`config.mk`:
```
export PLATFORM = asap7
export DESIGN_NAME = uart_tx_core
export DESIGN_NICKNAME = d
export VERILOG_FILES = /design/src/rtl/uart_tx_core.sv
export SDC_FILE = /design/constraint.sdc
export NUM_CORES = 1
export LEC_CHECK = 0
export BUFFER_PORTS_ARGS = -buffer_cell BUFx4_ASAP7_75t_R
export CAP_MARGIN = 20
export CORE_MARGIN = 0.5
export CORE_UTILIZATION = 45
export CORNER = BC
export DETAILED_ROUTE_END_ITERATION = 8
export PLACE_DENSITY = 0.66
export SYNTH_ARGS = -nofsm -noshare
export SYNTH_HDL_FRONTEND = slang
export SYNTH_SLANG_ARGS = --single-unit
export TNS_END_PERCENT = 100
```
`constraint.sdc`:
```
# times in ps, capacitances in fF
create_clock -name clk -period 340 [get_ports clk]
set_input_delay 34 -clock clk [delete_from_list [all_inputs] [get_ports clk]]
set_output_delay 34 -clock clk [all_outputs]
set_load 0.5 [all_outputs]
```
`src/rtl/uart_tx_core.sv`:
```
// UART transmit framer: start bit, LSB-first data, optional parity, one or two stop bits.
// Each frame bit is held for one tick period and the serial line is registered.
module uart_tx_core #(
    parameter int DATA_WIDTH = 8
) (
    input  logic                  clk,
    input  logic                  rst,
    input  logic                  tick,
    input  logic [DATA_WIDTH-1:0] in_data,
    input  logic                  in_valid,
    output logic                  in_ready,
    input  logic                  par_en,
    input  logic                  par_odd,
    input  logic                  stop2,
    output logic                  tx_out,
    output logic                  busy
);

    localparam int            IW       = $clog2(DATA_WIDTH);
    localparam logic [IW-1:0] LAST_IDX = IW'(DATA_WIDTH - 1);
    localparam logic [IW-1:0] STOP2ND  = IW'(1);

    typedef enum logic [2:0] {
        S_IDLE   = 3'd0,
        S_ARMED  = 3'd1,
        S_START  = 3'd2,
        S_DATA   = 3'd3,
        S_PARITY = 3'd4,
        S_STOP   = 3'd5
    } state_e;

    state_e                state_q, state_d;
    logic [DATA_WIDTH-1:0] shift_q, shift_d;
    logic [IW-1:0]         idx_q, idx_d;
    logic                  par_en_q, par_en_d;
    logic                  par_bit_q, par_bit_d;
    logic                  stop2_q, stop2_d;
    logic                  tx_q, tx_d;
    logic                  accept;
    logic                  last_stop;

    assign last_stop = !stop2_q || (idx_q == STOP2ND);
    assign in_ready  = (state_q == S_IDLE) || ((state_q == S_STOP) && tick && last_stop);
    assign accept    = in_valid && in_ready;
    assign busy      = (state_q != S_IDLE);
    assign tx_out    = tx_q;

    always_comb begin
        state_d   = state_q;
        shift_d   = shift_q;
        idx_d     = idx_q;
        par_en_d  = par_en_q;
        par_bit_d = par_bit_q;
        stop2_d   = stop2_q;
        tx_d      = tx_q;

        // Acceptance only happens in IDLE or on the final stop tick, so the
        // frame register can be loaded here independently of the state branch.
        if (accept) begin
            shift_d   = in_data;
            par_en_d  = par_en;
            par_bit_d = (^in_data) ^ par_odd;
            stop2_d   = stop2;
        end

        case (state_q)
            S_IDLE: begin
                tx_d = 1'b1;
                if (accept) begin
                    state_d = S_ARMED;
                end
            end
            S_ARMED: begin
                if (tick) begin
                    state_d = S_START;
                    tx_d    = 1'b0;
                end
            end
            S_START: begin
                if (tick) begin
                    state_d = S_DATA;
                    idx_d   = '0;
                    tx_d    = shift_q[0];
                end
            end
            S_DATA: begin
                if (tick) begin
                    if (idx_q == LAST_IDX) begin
                        idx_d = '0;
                        if (par_en_q) begin
                            state_d = S_PARITY;
                            tx_d    = par_bit_q;
                        end else begin
                            state_d = S_STOP;
                            tx_d    = 1'b1;
                        end
                    end else begin
                        idx_d   = idx_q + IW'(1);
                        shift_d = shift_q >> 1;
                        tx_d    = shift_q[1];
                    end
                end
            end
            S_PARITY: begin
                if (tick) begin
                    state_d = S_STOP;
                    idx_d   = '0;
                    tx_d    = 1'b1;
                end
            end
            S_STOP: begin
                if (tick) begin
                    if (last_stop) begin
                        idx_d = '0;
                        if (accept) begin
                            state_d = S_START;
                            tx_d    = 1'b0;
                        end else begin
                            state_d = S_IDLE;
                            tx_d    = 1'b1;
                        end
                    end else begin
                        idx_d = STOP2ND;
                    end
                end
            end
            default: begin
                state_d = S_IDLE;
                idx_d   = '0;
                tx_d    = 1'b1;
            end
        endcase
    end

    always_ff @(posedge clk or negedge rst) begin
        if (!rst) begin
            state_q   <= S_IDLE;
            shift_q   <= '0;
            idx_q     <= '0;
            par_en_q  <= 1'b0;
            par_bit_q <= 1'b0;
            stop2_q   <= 1'b0;
            tx_q      <= 1'b1;
        end else begin
            state_q   <= state_d;
            shift_q   <= shift_d;
            idx_q     <= idx_d;
            par_en_q  <= par_en_d;
            par_bit_q <= par_bit_d;
            stop2_q   <= stop2_d;
            tx_q      <= tx_d;
        end
    end

endmodule

```
# Yosys cells after proc, flatten, opt, wreduce, memory -nomap -nowiden
# Index checks and enable logic that the tools add are counted.
# classes
bitwise	2
n_eq_ne	16
add_sub_neg	1
n_reduce_logical	14
muxes	31
# op_table
operator	n
$mux W3	12
$mux W8	4
$pmux W3 S6	1
$ne A2 B2 Y1 const B	8
$pmux W3 S4	1
$mux W1	11
$eq A3 B3 Y1 const B	3
$reduce_and A8 Y1	1
$reduce_xor A8 Y1	1
$eq A3 B1 Y1 const B	2
$eq A3 B2 Y1 const B	2
$reduce_and A6 Y1	1
$pmux W1 S5	1
$reduce_and A4 Y1	1
$reduce_or A2 Y1	2
$add A3 B1 Y3 const B	1
$logic_and A1 B1 Y1	3
$logic_not A3 Y1	1
$reduce_bool A3 Y1	1
$logic_or A1 B1 Y1	2
$mux W2	1
$ne A2 B1 Y1 const B	1
$logic_not A1 Y1	1
$not A1 Y1	1
$xor A1 B1 Y1	1
# totals
input_bits	15
word_cells	71
out_inout_bits	3
reg_bits	18

# Logic depth before layout (Yosys ltp)
# Gate-level depths: netlist of the first run.
# logic_depth
depth_word	9
ltp_mapped	8
depth_no_buf	5

# Worst setup path after synthesis of the first run
# Ideal clock, no wire load.
# synth_path
kind	register -> register
startpoint	reg state_q[0]
endpoint	reg shift_q[4]
setup_time_ps	15.4
stages_incl_launch_ff	8
t_required_ps	324.6
setup_slack_ps	149.0
n_path_buf	2
arrival_time_ps	175.6
period_less_slack_ps	191.0
cell_sequence	DFFASRHQNx1 -> INVx1 -> AND4x1 -> BUFx3 -> AND2x4 -> BUFx6f -> AOI21x1 -> AOI22x1
# synth_via
elab_chain_len	9
elab_cells_between_ends	11
cone_classes	2 x eq/ne; 4 x mux; 5 x reduce/logical
# synth_rtl
item	line	rtl
start, declared	32	state_e state_q, state_d;
start signal, assigned	145	state_q <= state_d;
$eq A3 B3 Y1	43	assign in_ready = (state_q == S_IDLE) || ((state_q == S_STOP) && tick && last_stop);
$logic_and A1 B1 Y1 (2 in a row)	43	
$logic_or A1 B1 Y1	43	
$logic_and A1 B1 Y1	44	assign accept = in_valid && in_ready;
$mux W8	59	if (accept) begin
$mux W8	88	if (idx_q == LAST_IDX) begin
$mux W8	87	if (tick) begin
$mux W8 *	66	case (state_q)
end signal, assigned	146	shift_q <= shift_d;
end, declared	33	logic [DATA_WIDTH-1:0] shift_q, shift_d;
# Mark *: on every way between the ends. The rest lies on a longest branch, timed or not.
# A chain may end at the register's enable or synchronous reset.

# Worst setup path in the final report of the first run
# layout_path
startpoint	reg state_q[2]
endpoint	reg state_q[1]
# layout_via
elab_chain_len	9
elab_cells_between_ends	23
cone_classes	13 x eq/ne; 4 x mux; 6 x reduce/logical
# layout_rtl
item	line	rtl
$eq A3 B3 Y1	43, 66	
$logic_and A1 B1 Y1 (2 in a row)	43	
$logic_or A1 B1 Y1	43	
$logic_and A1 B1 Y1	44	
$mux W2	115	if (accept) begin
$mux W3	113	if (last_stop) begin
$mux W3	112	if (tick) begin
$pmux W3 S6	66	
# Parallel ways exist; a longest one is shown, timed or not. The select of a mux whose other input is x is not followed.

==> summary.txt, run 1 <==
Run status
  – Status: completed

STA
  – Slew Limit Fails: 0
  – RSZ-0062 raised after global routing: false
  – Setup tns final: 0 ps
  – Final hold vios: 0
  – Worst Tran Pin Value: about 100 ps
  – Final setup fails: 0
  – Setup Skew: 2.167 ps
  – Fin crit period: about 230 ps
  – Fmax: 4370 MHz
  – Slew HR: 0.6775
  – Final period utilization: 0.6731

Setup path
  – Reg2Reg Depth: 4
  – FF-to-FF End: state_q[1]$_DFFE_PN0P_
  – Worst Setup Start Kind: flip-flop
  – Crit path capture type: flip-flop
  – R2r startpoint: state_q[2]$_DFFE_PN0P_
  – CP required: 362 ps
  – Flop2flop setup slack: ~110 ps
  – Worst-path fanout max: 18
  – WS Path Type: reg2reg
  – Crit path arrival time: ~250 ps

Clock network
  – Post-CTS Hold Buffers: 0
  – Clock Tree Root: BUFx2
  – Clk slew on worst S/H paths: 23 ps
  – Inserted Clock Buffers: 3
  – Clock sinks: 18
  – H-tree Lvls: 1
  – Clk buf depth: 2
  – Worst skew pair latency: between 30 and 40 ps
  – # resized after CTS: 0
  – CTS tree: built
  – Post-CTS Setup Bufs: 0

Hold path
  – Hold Crit Class: in2async

Global route
  – Vias in the first global route: 1232
  – All-layer global routing usage: 0.08044
  – First-pass GRT wire length: 520 µm
  – Grt ovf: 0
  – Largest net degree at the start of global routing: 19

Finish
  – Final nets: about 170
  – Multi-input gate area: 9.637 µm²
  – Filler cell count in the final layout: 221
  – ANT cells: 0
  – Ratio of cells with drive above 1 in the final layout: 0.3226
  – Most frequent cells in the layout: 18 x DFFASRHQNx1, 18 x TIEHIx1, 17 x BUFx4
  – P&R area growth vs syn: 18.28%
  – Post-route cell area: roughly 21 µm²
  – Reg area: 6.823 µm²

Floorplan
  – Die footprint: between 50 and 60 µm²
  – Height of the chip: 7.315 µm
  – Core Footprint: 38.90 µm²
  – Initial Utilization: 0.4614
  – Die width: about 7.3 µm
  – Row count: 23
  – Ports: 18

Power
  – Worst vdd ir: 5715 µV
  – P per Cell Area: 22610 mW/mm²
  – Leak: ~0.011 µW

Synthesis
  – Mean Syn Cell Area: ~0.14 µm²
  – Library cells used by synthesis: 32
  – Leading area contributor after synthesis: DFFASRHQNx1
  – Synthesized cell area: around 18 µm²
  – Ranking of synthesized cells by area: DFFASRHQNx1 38%, AOI21x1 5.8%, AOI22x1 5.7%
  – Synth warn: 1
  – Area share of the largest cell type after synthesis: 0.3802
  – Synthesized instance count: 124
  – #FFs+latches synth: 18
  – Seq/Total Area, Yosys: 0.3802

Run
  – Max-cap viol count: 0

Placed design
  – Routability Congestion: 0.4778
  – Post-DP HPWL: 238.4 µm
  – IO Port Bufs: 17
  – Post-DP Area: 21.01 µm²

Routing
  – DR iter-0 viols: 46
  – Detail Route Antenna Nets: 0
  – WL final: 306 µm
  – Via density per instance: 6.045
  – M4 wire length: 20 µm
  – Routed length per placed instance: 1.522 µm
  – Total iterations of the first detailed-routing run: 2
  – DRC viols: 0
  – M3 WL: approximately 160 µm
  – M2 wire length: 112 µm
  – Routed vias: 1215
[kinds of logic (layout without fill, tap and decap cells)]
family,Yosys count,count (layout),synth area share
AO/OA/AOI/OAI,39,39,0.2681
XOR/XNOR,8,8,0.07149
flip-flops,18,18,0.3802
buffers and inverters,21,35,0.08042
other,1,18,0.002437
adder cells (fa/ha/maj),1,1,0.007311
AND/OR/NAND/NOR,36,36,0.1901
[stage by stage]
stage / std cells / total power [µW] / utilization / setup slack [ps] / hold slack [ps]
2_1_floorplan: 141 / 419.8 / - / 149.0 / 8.208
3_3_place_gp: 198 / 443.8 / 0.5401 / 116.6 / 37.90
3_5_place_dp: 198 / 446.9 / 0.5401 / 113.7 / 38.59
4_1_cts: 201 / 482.1 / 0.5457 / 111.4 / 3.057
5_1_grt: 201 / 498.2 / 0.5457 / 102.5 / 2.505
6_report: 201 / 480.1 / 0.5457 / 111.1 / 2.238
[cells in the mapped netlist, drive strengths merged]
master	count
NOR3	1
OR4	3
NOR2	3
INV	15
AND2	5
XNOR2	6
AO31	1
OR3	6
AOI22	7
XOR2	2
AO22	1
AOI211	1
OA211	1
OR2	6
AND3	2
DFFASRHQN	18
BUF	6
AND4	2
MAJ	1
AO32	3
TIEHI	1
AO21	5
AOI21	9
OR5	1
OAI21	4
AND5	1
OA31	1
OA21	6
NAND2	6
[critical path, stage by stage, from the launching register on]
cell and delay [ps]:
DFFASRHQNx1 75, OR5x1 45, OAI21x1 50, OA21x2 28
AO32x1 18
[layout make-up]
type	instances	share of cell area
Clock buffer	3	0.01030
Tap cell	46	0.06319
Timing Repair Buffer	17	0.08173
Tie cell	18	0.03709
Inverter	15	0.03228
Multi-Input combinational cell	84	0.4540
Sequential cell	18	0.3214
[how the worst max path moves through the flow]
stage | cells past startpoint | from | endpoint | slack, ps
final | 4 | state_q[2]$_DFFE_PN0P_ | state_q[1]$_DFFE_PN0P_ | 111
after global routing | 4 | state_q[2]$_DFFE_PN0P_ | state_q[1]$_DFFE_PN0P_ | 103
after CTS | 4 | state_q[2]$_DFFE_PN0P_ | state_q[1]$_DFFE_PN0P_ | 111
after detailed placement | 4 | state_q[2]$_DFFE_PN0P_ | state_q[1]$_DFFE_PN0P_ | 114
after global placement | 4 | state_q[2]$_DFFE_PN0P_ | state_q[1]$_DFFE_PN0P_ | 117
after floorplan | 7 | state_q[0]$_DFFE_PN0P_ | shift_q[4]$_DFF_PN0_ | 149
[registers in the layout (all words and copies together) (netlist names)]
name / flops
idx_q: 3
par_en_q: 1
state_q: 3
tx_out: 1
stop2_q: 1
shift_q: 8
par_bit_q: 1
[layer usage]
layer  up-vias  GRT usage  part of all wire
M5           0    0.02962             0.039
M6           0          0                 0
M2         667     0.1755              0.37
M3          57     0.1707              0.52
M1         477          -                 -
M7           -          0                 0
M4          14    0.01559             0.065
[where the power goes]
| group | total (µW) | switching (µW) | leakage (µW) | internal [µW] |
|---|---|---|---|---|
| registers | 183 | 48.3 | 0.00207 | 135 |
| logic | 261 | 122 | 0.00850 | 138 |
| clock network | 36.5 | 24.4 | 0.000130 | 12.1 |
| total | 480 | 195 | 0.0107 | 285 |
Power figures use the tool's default switching activity.
==> inputs of run 2 (changes only) <==
Clock period 340 ps to 219 ps, I/O delays scaled along.
==> run 2 against run 1 <==
  * Critical path depth up 1
  * Largest power group unchanged
  * Global-route usage down 0.15 points
  * Flip-flop and latch count unchanged
  * Sequential share of layout area down 0.75 points
  * Cell area up 2.4%
  * Utilization up 1.3 points
  * Non-clock buffer count up 6
  * Register-to-register slack worse by 85 ps
  * Hold slack better by 0.47 ps
  * Count of clock-buffer cells in the layout unchanged
  * Clock power up 48%
  * Cell count up 3.0%
==> summary.txt, run 2 (same netlist as run 1, synthesis figures left out) <==
Clock network
  – H-tree Lvls: 1 (unchanged)
  – Clock sinks: 18 (unchanged)
  – Inserted Clock Buffers: 3 (unchanged)
  – Worst skew pair latency: 32 ps (about the same)
  – Clock Tree Root: BUFx2
  – Clk slew on worst S/H paths: 21 ps (-2 ps)
  – Clk buf depth: 2 (unchanged)
  – CTS tree: built

Routing
  – DR iter-0 viols: 39 (-15%)
  – Total iterations of the first detailed-routing run: 3 (+1)
  – M2 wire length: 105 µm (-6.3%)
  – Via density per instance: 6.121 (+1.3%)
  – M3 WL: 158 µm (-1.3%)
  – M4 wire length: 26 µm (+30%)
  – Routed vias: 1267 (+4.3%)
  – Routed length per placed instance: 1.454 µm (-4.5%)
  – Detail Route Antenna Nets: 0 (unchanged)
  – DRC viols: 0 (unchanged)
  – WL final: 301 µm (-1.6%)

STA
  – Final setup fails: 0 (unchanged)
  – Setup tns final: 0 ps (unchanged)
  – Fmax: 4741 MHz
  – Final hold vios: 0 (unchanged)
  – Final period utilization: 0.9632
  – RSZ-0062 raised after global routing: false
  – Slew HR: 0.8502 (+0.1727)
  – Fin crit period: 210.9 ps
  – Worst Tran Pin Value: 47.95 ps (-55.26 ps)
  – Slew Limit Fails: 0 (unchanged)
  – Setup Skew: 2.179 ps (+0.01179 ps)

Floorplan
  – Row count: 23 (unchanged)
  – Die width: 7.315 µm (unchanged)
  – Core Footprint: 38.90 µm² (unchanged)
  – Height of the chip: 7.315 µm (unchanged)
  – Ports: 18 (unchanged)
  – Die footprint: 53.51 µm² (unchanged)
  – Initial Utilization: 0.4614 (unchanged)

Finish
  – Multi-input gate area: 9.637 µm² (unchanged)
  – Biggest regs: shift_q: 8 flops, idx_q: 3 flops, state_q: 3 flops
  – Final core occ: 0.5588 (+0.01312)
  – Largest register FFs: 8 (unchanged)
  – Filler cell count in the final layout: 206 (-6.8%)
  – Most flops, register: shift_q
  – Ratio of cells with drive above 1 in the final layout: 0.3478 (+0.02525)
  – ANT cells: 0 (unchanged)
  – Final nets: 178 (+3.5%)
  – P&R area growth vs syn: 21.12%
  – Most frequent cells in the layout: 18 x DFFASRHQNx1, 18 x TIEHIx1, 17 x BUFx4
  – Reg area: 6.823 µm² (unchanged)
  – Final std cells w/o fill: 207 (+3.0%)

Setup path
  – Worst Setup Start Kind: flip-flop
  – WS Path Type: reg2out
  – Crit path arrival time: 189 ps (-62 ps)
  – Crit path capture type: output port
  – Crit path to: in_ready
  – Reg2Reg Depth: 6 (+2)
  – R2r startpoint: state_q[1]$_DFFE_PN0P_
  – FF-to-FF End: par_en_q$_DFFE_PN0P_
  – Start point of the critical path: state_q[2]$_DFFE_PN0P_
  – CP required: 197 ps (-165 ps)
  – Flop2flop setup slack: 26 ps (-85 ps)
  – Worst-path fanout max: 10 (-8)

Power
  – Worst vdd ir: 8731 µV (+53%)
  – Power, Total: 764.0 µW (+59%)
  – Leak: 0.01116 µW (+4.3%)
  – P per Cell Area: 35140 mW/mm² (+55%)

Placed design
  – Post-DP HPWL: 243.3 µm (+2.1%)
  – Routability Congestion: 0.5124 (+7.2%)
  – IO Port Bufs: 17 (unchanged)
  – Placed cells: 203 (+2.5%)

Global route
  – Largest net degree at the start of global routing: 19 (unchanged)
  – First-pass GRT wire length: 502 µm (-3.5%)
  – Vias in the first global route: 1175 (-4.6%)
  – All-layer global routing usage: 0.07897 (-0.001474)
  – Grt ovf: 0 (unchanged)

Run status
  – Status: completed

Hold path
  – Hold Crit Class: in2async

Run
  – Max-cap viol count: 0 (unchanged)
## run 2: changes by cell type in the layout (fill, tap and decap cells not counted), sizes merged
cell,change
BUF,+6
## run 2: layout make-up
| class | count | area share |
|---|---|---|
| well taps | 46 | 0.06170 |
| clock buffers | 3 | 0.01006 |
| tie cells | 18 | 0.03622 |
| multi-input cells | 84 | 0.4433 |
| repair buffers | 23 | 0.1033 |
| flip-flops and latches | 18 | 0.3139 |
| inverters | 15 | 0.03152 |
## run 2: worst max-delay path, stage by stage (launching register included)
cell and delay (ps):
DFFASRHQNx1 53, BUFx3 26, OR3x1 32, INVx1 9, AO32x1 18, BUFx4 17
## run 2: worst min path at each step
stage                     cells after the start  slack, ps  startpoint              endpoint
after detailed placement                      1         31         rst  par_en_q$_DFFE_PN0P_
after global routing                          2          2         rst  par_en_q$_DFFE_PN0P_
after global placement                        1         31         rst  idx_q[0]$_DFFE_PN0P_
final                                         2          3         rst  idx_q[1]$_DFFE_PN0P_
after CTS                                     2          2         rst  par_en_q$_DFFE_PN0P_
after floorplan                               0         -4         rst    tx_out$_DFFE_PN1P_
## run 2: timing repair
action | CTS | global route
hold buffers | 1 | 0
endpoints found under the hold margin | 18 | 0
gates resized for setup | 0 | 0
setup buffers | 0 | 0
## run 2: through the flow
| step | worst slack, ps | hold slack [ps] | cell area, µm² |
|---|---|---|---|
| CTS | 8.549 | 2.419 | 21.74 |
| floorplan | 28.02 | -3.892 | 18.69 |
| detailed placement | 33.80 | 31.16 | 21.45 |
| finish | 8.064 | 2.703 | 21.74 |
| global placement | 34.35 | 31.15 | 21.45 |
| global route | 2.247 | 2.059 | 21.74 |
## run 2: routing by layer
layer,share of wire,GRT usage
M5,0.037,0.03136
M6,0,0
M4,0.086,0.01723
M7,0,0
M2,0.35,0.1769
M3,0.52,0.1605
## run 2: power breakdown
part | internal, µW | switching [µW] | total, µW
clock | 18.8 | 35.5 | 54.2
combinational | 230 | 209 | 439
sequential | 209 | 61.9 | 271
==> inputs of run 3 (changes only) <==
--- a/config.mk
+++ b/config.mk
@@ -9,8 +9,9 @@
 export CAP_MARGIN = 20
 export CORE_MARGIN = 0.5
-export CORE_UTILIZATION = 45
+export CORE_UTILIZATION = 57
 export CORNER = BC
 export DETAILED_ROUTE_END_ITERATION = 8
-export PLACE_DENSITY = 0.66
+export GPL_TIMING_DRIVEN = 1
+export PLACE_DENSITY = 0.8
 export SYNTH_ARGS = -nofsm -noshare
 export SYNTH_HDL_FRONTEND = slang
==> constraint.sdc (replaced) <==
# times in ps, capacitances in fF
create_clock -name clk -period 219 [get_ports clk]
set_input_delay 0 -clock clk [delete_from_list [all_inputs] [get_ports clk]]
set_output_delay 0 -clock clk [all_outputs]
set_load 0.5 [all_outputs]
==> run 3 against run 2 <==
  * Via count grew 6.8%
  * Sequential power rose by 2%
  * Count of clock-buffer cells in the layout rose by 1
  * Die area shrank 18%
  * Setup slack gained 1.6 ps
  * Hold slack better by 2.7 ps
  * Cell area up 6.3%
  * Clock power grew 44%
==> summary.txt, run 3 (same netlist as run 1, synthesis figures left out) <==
Run status
  – Status: completed

Global route
  – All-layer global routing usage: 0.1047 (+0.02576)
  – Vias in the first global route: 1309 (+11%)
  – Largest net degree at the start of global routing: 19 (unchanged)
  – First-pass GRT wire length: 563 µm (+12%)
  – Grt ovf: 0 (unchanged)

Floorplan
  – Row count: 20 (-13%)
  – Die footprint: 43.71 µm² (-18%)
  – Die width: 6.611 µm (-9.6%)
  – Core Footprint: 30.03 µm² (-23%)
  – Height of the chip: 6.611 µm (-9.6%)
  – Initial Utilization: 0.5976 (+0.1362)
  – Ports: 18 (unchanged)

Finish
  – Commonest non-fill, non-tap cell in the layout: BUFx2
  – Reg area: 6.823 µm² (unchanged)
  – Final nets: 197 (+11%)
  – Largest register FFs: 8 (unchanged)
  – Most frequent cells in the layout: 24 x BUFx2, 18 x DFFASRHQNx1, 18 x TIEHIx1
  – Final core occ: 0.7694 (+0.2106)
  – Filler cell count in the final layout: 144 (-30%)
  – Biggest regs: shift_q: 8 flops, idx_q: 3 flops, state_q: 3 flops
  – Ratio of cells with drive above 1 in the final layout: 0.4199 (+0.07206)
  – Most flops, register: shift_q
  – ANT cells: 0 (unchanged)
  – P&R area growth vs syn: 28.76%
  – Multi-input gate area: 9.637 µm² (unchanged)

Power
  – Net switching power: 313.5 µW (+2.3%)
  – Sw Share: 0.3936 (-0.007648)
  – Int Pwr: 483.1 µW (+5.6%)
  – Worst vdd ir: 17240 µV (+97%)
  – Part of the power in combinational logic: 0.554 (-0.021)
  – Leak: 0.01212 µW (+8.6%)
  – Sequential Power Share: 0.348 (-0.006)
  – Clk pwr share: 0.098 (+0.027)
  – P per Cell Area: 34470 mW/mm² (-1.9%)

STA
  – Setup Skew: 2.879 ps (+0.6994 ps)
  – Fmax: 4776 MHz (+0.74%)
  – Hold slack: 5.394 ps (+2.691 ps)
  – Slew HR: 0.8156 (-0.03454)
  – Final hold vios: 0 (unchanged)
  – Fin crit period: 209.4 ps (-1.552 ps)
  – Final period utilization: 0.9561 (-0.007085)
  – Slew Limit Fails: 0 (unchanged)
  – Worst Tran Pin Value: 59.00 ps (+11.05 ps)
  – Final setup fails: 0 (unchanged)
  – RSZ-0062 raised after global routing: false
  – Setup tns final: 0 ps (unchanged)

Clock network
  – H-tree Lvls: 1 (unchanged)
  – Inserted Clock Buffers: 3 (unchanged)
  – # resized after CTS: 0 (unchanged)
  – Clock sinks: 18 (unchanged)
  – Clock Tree Root: BUFx2
  – CTS tree: built
  – Worst skew pair latency: 34 ps (about the same)
  – Clk slew on worst S/H paths: 23 ps (+3 ps)
  – Clk buf depth: 2 (unchanged)

Setup path
  – Reg2Reg Depth: 7 (+1)
  – Max incr delay on CP: 64 ps (+10 ps)
  – Crit path arrival time: 231 ps (+41 ps)
  – CP required: 240 ps (+43 ps)
  – Critical path, cell by cell: AND3x1 > NAND2x1 > OAI21x1 > BUFx3 > AOI21x1 > AO32x1 > BUFx2
  – R2r startpoint: state_q[2]$_DFFE_PN0P_
  – Worst Setup Start Kind: flip-flop
  – WS Path Type: reg2reg
  – Worst-path fanout max: 14 (+4)
  – Crit path capture type: flip-flop
  – Flop2flop setup slack: 10 ps (-17 ps)
  – WP buf/inv: 2 (-1)
  – Cell family with most CP delay: flip-flops
  – FF-to-FF End: shift_q[0]$_DFF_PN0_
  – Slowest stage cell, crit path: DFFASRHQNx1

Routing
  – Routed vias: 1353 (+6.8%)
  – Routed length per placed instance: 1.489 µm (+2.4%)
  – Total iterations of the first detailed-routing run: 2 (-1)
  – DR iter-0 viols: 15 (-62%)
  – Detail Route Antenna Nets: 0 (unchanged)
  – WL final: 329 µm (+9.3%)
  – DRC viols: 0 (unchanged)
  – Via density per instance: 6.122 (about the same)

Hold path
  – Hold Crit Class: in2reg
  – Hold path endpoint: stop2_q$_DFFE_PN0P_
  – Min-delay src: stop2
  – Hold path cells: 4

Placed design
  – Routability Congestion: 0.4924 (-3.9%)
  – IO Port Bufs: 17 (unchanged)
  – Post-DP HPWL: 243.7 µm (+0.16%)

Run
  – Max-cap viol count: 0 (unchanged)
[run 3: cell types whose count changed in the layout (fill, tap and decap cells not counted), sizes merged]
cell	previous run	this run
BUF	26	46
[run 3: final cells by class]
cell class	instances	area share
tie cells	18	0.03407
repair buffers	42	0.1565
flip-flops and latches	18	0.2953
clock buffers	4	0.01703
inverters	15	0.02965
well taps	40	0.05047
multi-input cells	84	0.4170
[run 3: per-layer routing]
metal  wire, µm  vias up  share of wire  GRT usage
M1            -      528              -          -
M2          116      721           0.35     0.2481
M3          163       82           0.50     0.2036
M4           30       22          0.091    0.01770
M5           18        0          0.055    0.04844
M6            0        0              0          0
M7            0        -              0          0
[run 3: worst max path at each step]
stage | start | end | slack [ps] | cells past startpoint
after floorplan | state_q[0]$_DFFE_PN0P_ | shift_q[4]$_DFF_PN0_ | 28 | 7
after global placement | state_q[2]$_DFFE_PN0P_ | shift_q[3]$_DFF_PN0_ | 30 | 6
after detailed placement | state_q[2]$_DFFE_PN0P_ | shift_q[2]$_DFF_PN0_ | 26 | 6
after CTS | state_q[2]$_DFFE_PN0P_ | shift_q[0]$_DFF_PN0_ | 12 | 7
after global routing | state_q[2]$_DFFE_PN0P_ | shift_q[0]$_DFF_PN0_ | 5 | 7
final | state_q[2]$_DFFE_PN0P_ | shift_q[0]$_DFF_PN0_ | 10 | 7
[run 3: metrics by stage]
stage	cell area, µm²	worst slack (ps)	power [µW]	cells
floorplan	18.69	28.02	651.7	141
global placement	21.18	30.09	701.3	196
CTS	23.11	12.28	796.6	221
finish	23.11	9.616	796.6	221
detailed placement	21.18	25.85	707.6	196
global route	23.11	4.867	825.8	221
[run 3: worst min-delay path: cells and delay by family]
family                 cells  cell delay, ps
AND/OR/NAND/NOR            1              14
AO/OA/AOI/OAI              1              12
buffers and inverters      2              27
[run 3: repair_timing]
item | in CTS | in global routing
hold endpoints to repair | 28 | 0
hold buffers | 21 | 0
setup endpoints to repair | 0 | 0
setup buffers | 0 | 0
[run 3: power groups by stage]
stage / sequential (µW) / clock, µW / combinational, µW
finish: 277 / 78.0 / 441
CTS: 277 / 78.6 / 441
global route: 282 / 81.9 / 462
floorplan: 258 / 0 / 394
detailed placement: 282 / 0 / 426
global placement: 279 / 0 / 422
